<file path="src/rtl/rmw_sequencer_pkg.sv">
// Shared ALU op codes, status flag bit positions and bus widths for the RMW sequencer.
`timescale 1ns/1ps
package rmw_sequencer_pkg;

    localparam int unsigned ADDR_W   = 16;
    localparam int unsigned DATA_W   = 8;
    localparam int unsigned ALU_OP_W = 4;
    localparam int unsigned FLAGS_W  = 7;

    // ALU op codes shared with the ALU and the instruction decoder
    localparam logic [ALU_OP_W-1:0] ALU_ORA = 4'h0;
    localparam logic [ALU_OP_W-1:0] ALU_AND = 4'h1;
    localparam logic [ALU_OP_W-1:0] ALU_EOR = 4'h2;
    localparam logic [ALU_OP_W-1:0] ALU_ADC = 4'h3;
    localparam logic [ALU_OP_W-1:0] ALU_SBC = 4'h4;
    localparam logic [ALU_OP_W-1:0] ALU_CMP = 4'h5;
    localparam logic [ALU_OP_W-1:0] ALU_ASL = 4'h6;
    localparam logic [ALU_OP_W-1:0] ALU_LSR = 4'h7;
    localparam logic [ALU_OP_W-1:0] ALU_ROL = 4'h8;
    localparam logic [ALU_OP_W-1:0] ALU_ROR = 4'h9;
    localparam logic [ALU_OP_W-1:0] ALU_INC = 4'hA;
    localparam logic [ALU_OP_W-1:0] ALU_DEC = 4'hB;
    localparam logic [ALU_OP_W-1:0] ALU_NOP = 4'hF;

    // Status register bit positions applied by the status register
    localparam int unsigned FLAG_C = 0;
    localparam int unsigned FLAG_Z = 1;
    localparam int unsigned FLAG_N = 6;

    function automatic logic is_rmw_op(input logic [ALU_OP_W-1:0] op);
        return (op == ALU_ASL) || (op == ALU_LSR) || (op == ALU_ROL) || (op == ALU_ROR);
    endfunction

endpackage

</file>
<file path="src/rtl/rmw_sequencer.sv">
// Bus-cycle sequencer for 6502 ASL/LSR/ROL/ROR on memory or accumulator.
// RMW_DUMMY_WRITE_EN: MODIFY writes the old value back (NMOS double write) instead of a dummy read.
`timescale 1ns/1ps
module rmw_sequencer
    import rmw_sequencer_pkg::*;
(
    input  logic                clk,
    input  logic                rst,
    input  logic                start,
    input  logic [ALU_OP_W-1:0] op,
    input  logic                acc_mode,
    input  logic [ADDR_W-1:0]   addr,
    input  logic [DATA_W-1:0]   acc_in,
    output logic                busy,
    output logic                done,
    output logic [ADDR_W-1:0]   mem_addr,
    output logic                mem_rw,
    output logic [DATA_W-1:0]   mem_dout,
    input  logic [DATA_W-1:0]   mem_din,
    output logic [ALU_OP_W-1:0] alu_op,
    output logic [DATA_W-1:0]   alu_a,
    input  logic [DATA_W-1:0]   alu_result,
    input  logic [FLAGS_W-1:0]  alu_flags,
    output logic                acc_we,
    output logic [DATA_W-1:0]   acc_out,
    output logic                flags_we,
    output logic [FLAGS_W-1:0]  flags_out
);

    typedef enum logic [2:0] {
        ST_IDLE   = 3'd0,
        ST_READ   = 3'd1,
        ST_MODIFY = 3'd2,
        ST_WRITE  = 3'd3,
        ST_WB_ACC = 3'd4
    } state_t;

    state_t                state;
    logic [ALU_OP_W-1:0]   op_q;
    logic                  acc_mode_q;
    logic [DATA_W-1:0]     mem_dout_q;

    // Outputs are loaded on the edge that enters the state they belong to.
    always_ff @(posedge clk or posedge rst) begin
        if (rst) begin
            state      <= ST_IDLE;
            op_q       <= ALU_NOP;
            acc_mode_q <= 1'b0;
            mem_dout_q <= '0;
            busy       <= 1'b0;
            done       <= 1'b0;
            mem_addr   <= '0;
            mem_rw     <= 1'b1;
            alu_op     <= ALU_NOP;
            alu_a      <= '0;
            acc_we     <= 1'b0;
            flags_we   <= 1'b0;
            flags_out  <= '0;
        end else begin
            done     <= 1'b0;
            acc_we   <= 1'b0;
            flags_we <= 1'b0;
            case (state)
                ST_IDLE: begin
                    if (start && is_rmw_op(op)) begin
                        op_q       <= op;
                        acc_mode_q <= acc_mode;
                        busy       <= 1'b1;
                        if (acc_mode) begin
                            state  <= ST_MODIFY;
                            alu_op <= op;
                            alu_a  <= acc_in;
                        end else begin
                            state    <= ST_READ;
                            mem_addr <= addr;
                            mem_rw   <= 1'b1;
                        end
                    end
                end
                ST_READ: begin
                    state  <= ST_MODIFY;
                    alu_op <= op_q;
                    alu_a  <= mem_din;
`ifdef RMW_DUMMY_WRITE_EN
                    mem_rw     <= 1'b0;
                    mem_dout_q <= mem_din;
`else
                    mem_rw     <= 1'b1;
`endif
                end
                ST_MODIFY: begin
                    alu_op     <= ALU_NOP;
                    alu_a      <= '0;
                    flags_out  <= alu_flags;
                    flags_we   <= 1'b1;
                    done       <= 1'b1;
                    mem_dout_q <= '0;
                    if (acc_mode_q) begin
                        state  <= ST_WB_ACC;
                        acc_we <= 1'b1;
                    end else begin
                        state  <= ST_WRITE;
                        mem_rw <= 1'b0;
                    end
                end
                ST_WRITE, ST_WB_ACC: begin
                    state     <= ST_IDLE;
                    busy      <= 1'b0;
                    mem_addr  <= '0;
                    mem_rw    <= 1'b1;
                    flags_out <= '0;
                end
                default: state <= ST_IDLE;
            endcase
        end
    end

    // The ALU result only becomes valid in the final cycle, so it is steered straight through.
    assign mem_dout = (state == ST_WRITE)  ? alu_result : mem_dout_q;
    assign acc_out  = (state == ST_WB_ACC) ? alu_result : DATA_W'(0);

endmodule

</file>
<file path="config.mk">
export PLATFORM = asap7
export DESIGN_NAME = rmw_sequencer
export DESIGN_NICKNAME = d
export VERILOG_FILES = /design/src/rtl/rmw_sequencer_pkg.sv /design/src/rtl/rmw_sequencer.sv
export SDC_FILE = /design/constraint.sdc
export NUM_CORES = 1
export LEC_CHECK = 0
export BUFFER_PORTS_ARGS = -buffer_cell BUFx2_ASAP7_75t_R
export CAP_MARGIN = 20
export CELL_PAD_IN_SITES_DETAIL_PLACEMENT = 1
export CELL_PAD_IN_SITES_GLOBAL_PLACEMENT = 2
export CORE_MARGIN = 1
export CORE_UTILIZATION = 32
export CORNER = TC
export DETAILED_ROUTE_END_ITERATION = 12
export PLACE_DENSITY = 0.93
export SLEW_MARGIN = 0
export SYNTH_ARGS = -nofsm -noshare
export SYNTH_HDL_FRONTEND = slang
export SYNTH_SLANG_ARGS = --single-unit
</file>
<file path="constraint.sdc">
# times in ps, capacitances in fF
create_clock -name clk -period 335 [get_ports clk]
set_input_delay 67 -clock clk [delete_from_list [all_inputs] [get_ports clk]]
set_output_delay 67 -clock clk [all_outputs]
set_load 1 [all_outputs]
</file>
==> results of run 1 <==
==> per-stage QoR <==
step	power, mW	util
2_1_floorplan	0.7180	-
3_3_place_gp	0.8271	0.4250
3_5_place_dp	0.8349	0.4250
4_1_cts	0.9185	0.4320
5_1_grt	0.9571	0.4335
6_report	0.9136	0.4335
==> metal layers <==
metal  up-vias  GRT usage
M7           -          0
M6           0          0
M5           2    0.02691
M4          62    0.02867
M3         193     0.1273
M2        1737     0.1528
M1        1217          -
==> flip-flops by register name, summed over array words and instances (netlist names) <==
register,cells
acc_we,1
acc_mode_q,1
busy,1
alu_op,4
mem_rw,1
flags_out,7
state,3
alu_a,8
flags_we,1
mem_addr,16
op_q,4
==> path summary, 6_finish.rpt <==
path                              start           end  slack, ps
max                            state[1]   mem_dout[0]         14
min                        alu_flags[6]  flags_out[6]         28
max reg2reg                    state[1]     alu_op[3]         34
min reg2reg                      mem_rw        mem_rw         56
max in group asynchronous           rst   mem_addr[8]        196
min in group asynchronous           rst  flags_out[5]         45
==> final cells by class <==
| class | count | area [um^2] | share of cell area |
|---|---|---|---|
| Clock inverter | 1 | 0.07290 | 0.001414 |
| Sequential cell | 47 | 17.82 | 0.3455 |
| Tap cell | 80 | 2.333 | 0.04524 |
| Tie cell | 47 | 2.056 | 0.03986 |
| Inverter | 49 | 2.172 | 0.04213 |
| Clock buffer | 6 | 0.5832 | 0.01131 |
| Timing Repair Buffer | 119 | 8.865 | 0.1719 |
| Multi-Input combinational cell | 159 | 17.67 | 0.3427 |
==> layout by cell type, fill, tap and decap left out, types with 4 or more instances in the layout <==
cell / count
AO21x1: 14
DFFASRHQNx1: 47
OA21x2: 13
NAND2x1: 4
BUFx4: 5
AOI21x1: 5
TIEHIx1: 47
AO22x1: 24
AND3x1: 33
AND2x2: 22
BUFx2: 111
INVx1: 47
OA222x2: 4
AO221x2: 10
AO221x1: 6
BUFx3: 8
AOI22x1: 4
==> cells by family (layout without fill, tap and decap cells) <==
kind of cell / after synthesis / count (layout) / share of synthesized area
buf+inv: 67 / 175 / 0.09707
flops: 47 / 47 / 0.4528
simple gates: 72 / 72 / 0.1715
compound gates: 87 / 87 / 0.2775
other cells: 1 / 47 / 0.001112
==> power by group <==
part | switching, mW | total (mW) | internal (mW) | leakage [nW]
Clock | 0.0507 | 0.0822 | 0.0314 | 0.742
Sequential | 0.0378 | 0.315 | 0.277 | 8.23
Combinational | 0.254 | 0.517 | 0.263 | 26.5
==> summary.md, run 1 <==
| Metric | Value |
|---|---|
| Status | complete, no violations |
| IO Pins | 111 |
| Top-area cell type share of the netlist area | 0.4528 |
| CTS buffer count | 5 |
| WL M2 | 361 um |
| Synth Flop Type | DFFASRHQNx1 |
| Pwr/cell area | 17,720 mW/mm^2 |
| Crit path cell chain | INVx2, AND3x4, AND2x2, BUFx2 |
| Cell total after placement | 497 |
| Min cycle time layout | 321.3 ps |
| Detailed Place HPWL | 739.7 um |
| Vias/cell | 6.321 |
| Nets | 483 |
| CTS tree | done |
| Top cells by count, synth | INVx1, DFFASRHQNx1, AND3x1 |
| Global route total overflow | 0 |
| Hold Path Class | primary input to flop |
| DR WL/cell | 1.882 um |
| Post-route cell area | 51.57 um^2 |
| Crit share post-route | 0.9592 |
| Cts-stage hold buffer count | 0 |
| Setup TNS | 0 ps |
| RSZ-0062 raised after global routing | false |
| Post-synthesis cell area | 39.35 um^2 |
| Antenna cells | 0 |
| Slack of the critical path | 13.65 ps |
| Largest net degree at the start of global routing | 40 |
| 1st-iter DRT viols | 66 |
| Crit-path leading delay family | flip-flops |
| Core Rows | 40 |
| Die Ht | 13.09 um |
| Share of cells above drive strength 1 | 0.4369 |
| Register area share after synthesis | 0.4528 |
| Post-route insts no fill | 508 |
| IO buf count | 110 |
| First-pass GRT wire length | 1.496 mm |
| Cells on Worst Hold Path | 2 |
| Synth area leader | DFFASRHQNx1 |
| Via count | 3,211 |
| Required @ worst endpoint | 268 ps |
| Yosys reg bits | 47 |
| Post-route ant nets | 0 |
| Slew margin rel. | 0.4750 |
| M4 WL | 112 um |
| Max incr delay on CP | 86 ps |
| Post-CTS sizing | 0 |
| Placed cell areas | 50.56 um^2 |
| Count leader, synth | INVx1 |
| Clk sinks | 47 |
| Filler instances | 798 |
| Async SR Flop Fraction | 1.000 |
| Number of hold violations in the final report | 0 |
| Syn Inst Count | 274 |
| CP Capture Type | output pin |
| Place WS | 19.03 ps |
| Global-route usage over all layers | 0.06785 |
| Root Buffer | BUFx4 |
| Yosys cell types | 33 |
| Worst-path clk slew | 26 ps |
| # DRC | 0 |
| Fmax | 3.112 GHz |
| Synth top area cells | DFFASRHQNx1, AO22x1, AND3x1 |
| Vias in the first global route | 3,177 |
| VDD IR max | 5752 uV |
| Final setup vio count | 0 |
| R2R cell count | 5 |
| Cell depth of the worst setup path | 4 |
| Initial Utilization | 0.3308 |
| Slew Limit Fails | 0 |
| Area delta synth->final | 31.05% |
| H-tree depth | 2 |
| CP Class | flop to output pin |
| Max Cap Viol | 0 |
| Max clock buf depth | 2 |
| Syn. warnings | 1 |
| Clk_skew | 4.059 ps |
| DRT Pass-1 Iters | 3 |
| Routed length on M3 | 422 um |
| Mean Syn Cell Area | 0.1436 um^2 |
| Die width | 13.09 um |
| WP data arrival | 254 ps |
| Final WL | 956 um |
| Startpoint types | flop |
| Slowest stage cell, crit path | DFFASRHQNx1 |
| Core Box Area | 119.0 um^2 |
| Worst-skew pair later-pin latency | 58 ps |
| CP bufs+invs | 2 |
| # Post-CTS Setup Buffers | 2 |
| Leakage | 35.45 nW |
| Total die area | 171.3 um^2 |
| WHS | 27.75 ps |
| Least-Margin Pin Slew | 168.0 ps |
| Max FO, Critical Path | 9 |
| Final GP Congestion | 0.5387 |
(Power assumes the default switching activity.)
==> run 2, diff against run 1 <==
CORE_ASPECT_RATIO = 0.6   (was unset)
SETUP_SLACK_MARGIN = 40.0   (was unset)
==> run 2 against run 1 <==
Compared with the run above: register-to-register slack about the same; setup slack better by 13 ps; critical path type unchanged; routed wire length rose by 14%; final cell count unchanged; die area grew 0.85%; count of clock-buffer cells in the layout up 1; first-iteration DRC count rose to 2.5 times the previous value; combinational power grew 11%; clock skew shrank 1.2 ps; worst hold slack better by 0.98 ps; clock power is 23% higher; total power grew 8.1%.
==> summary.md, run 2 (same netlist as run 1, synthesis figures left out) <==
| Metric | Value |
|---|---|
| Vias in the first global route | 3,216 (was 3,177) |
| Crit share post-route | 0.9197 (was 0.9592) |
| DRT Pass-1 Iters | 4 (was 3) |
| Slew Limit Fails | 0 (unchanged) |
| Clk sinks | 47 (unchanged) |
| Root Buffer | BUFx4 (unchanged) |
| IO Pins | 111 (unchanged) |
| Commonest cells after routing, fill and taps aside | BUFx2, DFFASRHQNx1, TIEHIx1, INVx1, AND3x1 (was BUFx2, INVx1, DFFASRHQNx1, TIEHIx1, AND3x1) |
| Leakage | 42.96 nW (was 35.45 nW) |
| Status | complete, no violations (unchanged) |
| DR WL/cell | 2.154 um (was 1.882 um) |
| Via count | 3,451 (was 3,211) |
| Storage cell area | 17.82 um^2 (unchanged) |
| Die width | 16.32 um (was 13.09 um) |
| Max clock buf depth | 2 (unchanged) |
| Antenna cells | 0 (unchanged) |
| Final WL | 1.094 mm (was 956 um) |
| Die Ht | 10.59 um (was 13.09 um) |
| Core Box Area | 119.3 um^2 (was 119.0 um^2) |
| Setup TNS | 0 ps (unchanged) |
| Max FFs per register | 16 (unchanged) |
| # DRC | 0 (unchanged) |
| Slack of the critical path | 26.89 ps (was 13.65 ps) |
| IO buf count | 110 (unchanged) |
| Worst-skew pair later-pin latency | 58 ps (about the same) |
| Slew margin rel. | 0.4811 (was 0.4750) |
| Total power | 987.6 uW (was 913.6 uW) |
| Detailed Place HPWL | 799.8 um (was 739.7 um) |
| Startpoint types | flop (unchanged) |
| RSZ-0062 raised after global routing | true (was false) |
| H-tree depth | 2 (unchanged) |
| Global-route usage over all layers | 0.07634 (was 0.06785) |
| CTS tree | done (unchanged) |
| Min cycle time layout | 308.1 ps (was 321.3 ps) |
| Initial Utilization | 0.3298 (was 0.3308) |
| First-pass GRT wire length | 1.667 mm (was 1.496 mm) |
| Largest net degree at the start of global routing | 40 (unchanged) |
| Clk_skew | 2.843 ps (was 4.059 ps) |
| Vias/cell | 6.793 (was 6.321) |
| Post-route ant nets | 0 (unchanged) |
| Area delta synth->final | 38.46% (was 31.05%) |
| Hold Path Class | primary input to flop (unchanged) |
| Number of hold violations in the final report | 0 (unchanged) |
| Register name with the most flops | mem_addr (unchanged) |
| WP data arrival | 241 ps (was 254 ps) |
| VDD IR max | 4314 uV (was 5752 uV) |
| Area of the multi-input gates | 18.69 um^2 (was 17.67 um^2) |
| Filler instances | 794 (was 798) |
| Global route total overflow | 0 (unchanged) |
| Biggest regs | mem_addr: 16 flops, alu_a: 8 flops, flags_out: 7 flops (unchanged) |
| CP Capture Type | output pin (unchanged) |
| Worst-path clk slew | 25 ps (was 26 ps) |
| Share of cells above drive strength 1 | 0.4619 (was 0.4369) |
| Core Rows | 31 (was 40) |
| Nets | 501 (was 483) |
| Fmax | 3.246 GHz (was 3.112 GHz) |
| Max FO, Critical Path | 5 (was 9) |
| Place WS | 18.35 ps (was 19.03 ps) |
| Final setup vio count | 0 (unchanged) |
| Most common cell after layout, fill and taps aside | BUFx2 (unchanged) |
| CP Class | flop to output pin (unchanged) |
| CTS buffer count | 5 (unchanged) |
| Total die area | 172.8 um^2 (was 171.3 um^2) |
| Final GP Congestion | 0.5451 (was 0.5387) |
| Least-Margin Pin Slew | 166.1 ps (was 168.0 ps) |
| 1st-iter DRT viols | 168 (was 66) |
| Pwr/cell area | 18,130 mW/mm^2 (was 17,720 mW/mm^2) |
| Required @ worst endpoint | 268 ps (about the same) |
| Max Cap Viol | 0 (unchanged) |
## run 2: final cells by class
class	count	area share
Tie cell	47	0.03773
Timing Repair Buffer	134	0.2026
Tap cell	62	0.03318
Inverter	49	0.04014
Sequential cell	47	0.3270
Multi-Input combinational cell	162	0.3431
Clock buffer	7	0.01632
## run 2: routing by layer
metal / vias to the layer above / wire length, um / global-route usage
M7: - / 0 / 0
M6: 0 / 0 / 0
M5: 2 / 44 / 0.02415
M4: 58 / 154 / 0.04239
M3: 245 / 433 / 0.1238
M2: 1889 / 460 / 0.1878
M1: 1257 / - / -
## run 2: where the power goes
group / internal, mW / switching [mW] / total [mW]
sequential: 0.277 / 0.0341 / 0.311
clock: 0.0496 / 0.0513 / 0.101
combinational: 0.294 / 0.282 / 0.576
## run 2: critical path: stages, from the launching register on
cell         delay [ps]
DFFASRHQNx1          83
INVx2                24
AND3x4               37
AND2x4               22
BUFx6f               15
## run 2: timing repair
item | in CTS | in global routing
setup buffers | 14 | 3
pin swaps | 14 | 8
setup endpoints to repair | 47 | 34
resized for setup | 30 | 6
cloned | 2 | 1
hold buffers | 0 | 0
## run 2: worst paths after layout
| path | to | start | depth (start not counted) | slack [ps] |
|---|---|---|---|---|
| setup / recovery | mem_dout[0] | state[0] | 4 | 27 |
| hold / removal | flags_out[1] | alu_flags[1] | 2 | 29 |
| setup reg to reg | mem_addr[5] | state[1] | 9 | 33 |
| hold reg to reg | busy | busy | 1 | 59 |
| max in group asynchronous | acc_mode_q | rst | 3 | 194 |
| min in group asynchronous | alu_a[1] | rst | 2 | 40 |
## run 2: per-stage QoR
step	utilization	instance area [um^2]	cells	hold WS, ps
global route	0.4566	54.49	508	25.72
global placement	0.4208	50.21	481	58.64
finish	0.4566	54.49	508	28.73
CTS	0.4514	53.86	504	27.54
floorplan	-	41.36	320	55.05
detailed placement	0.4208	50.21	481	59.47
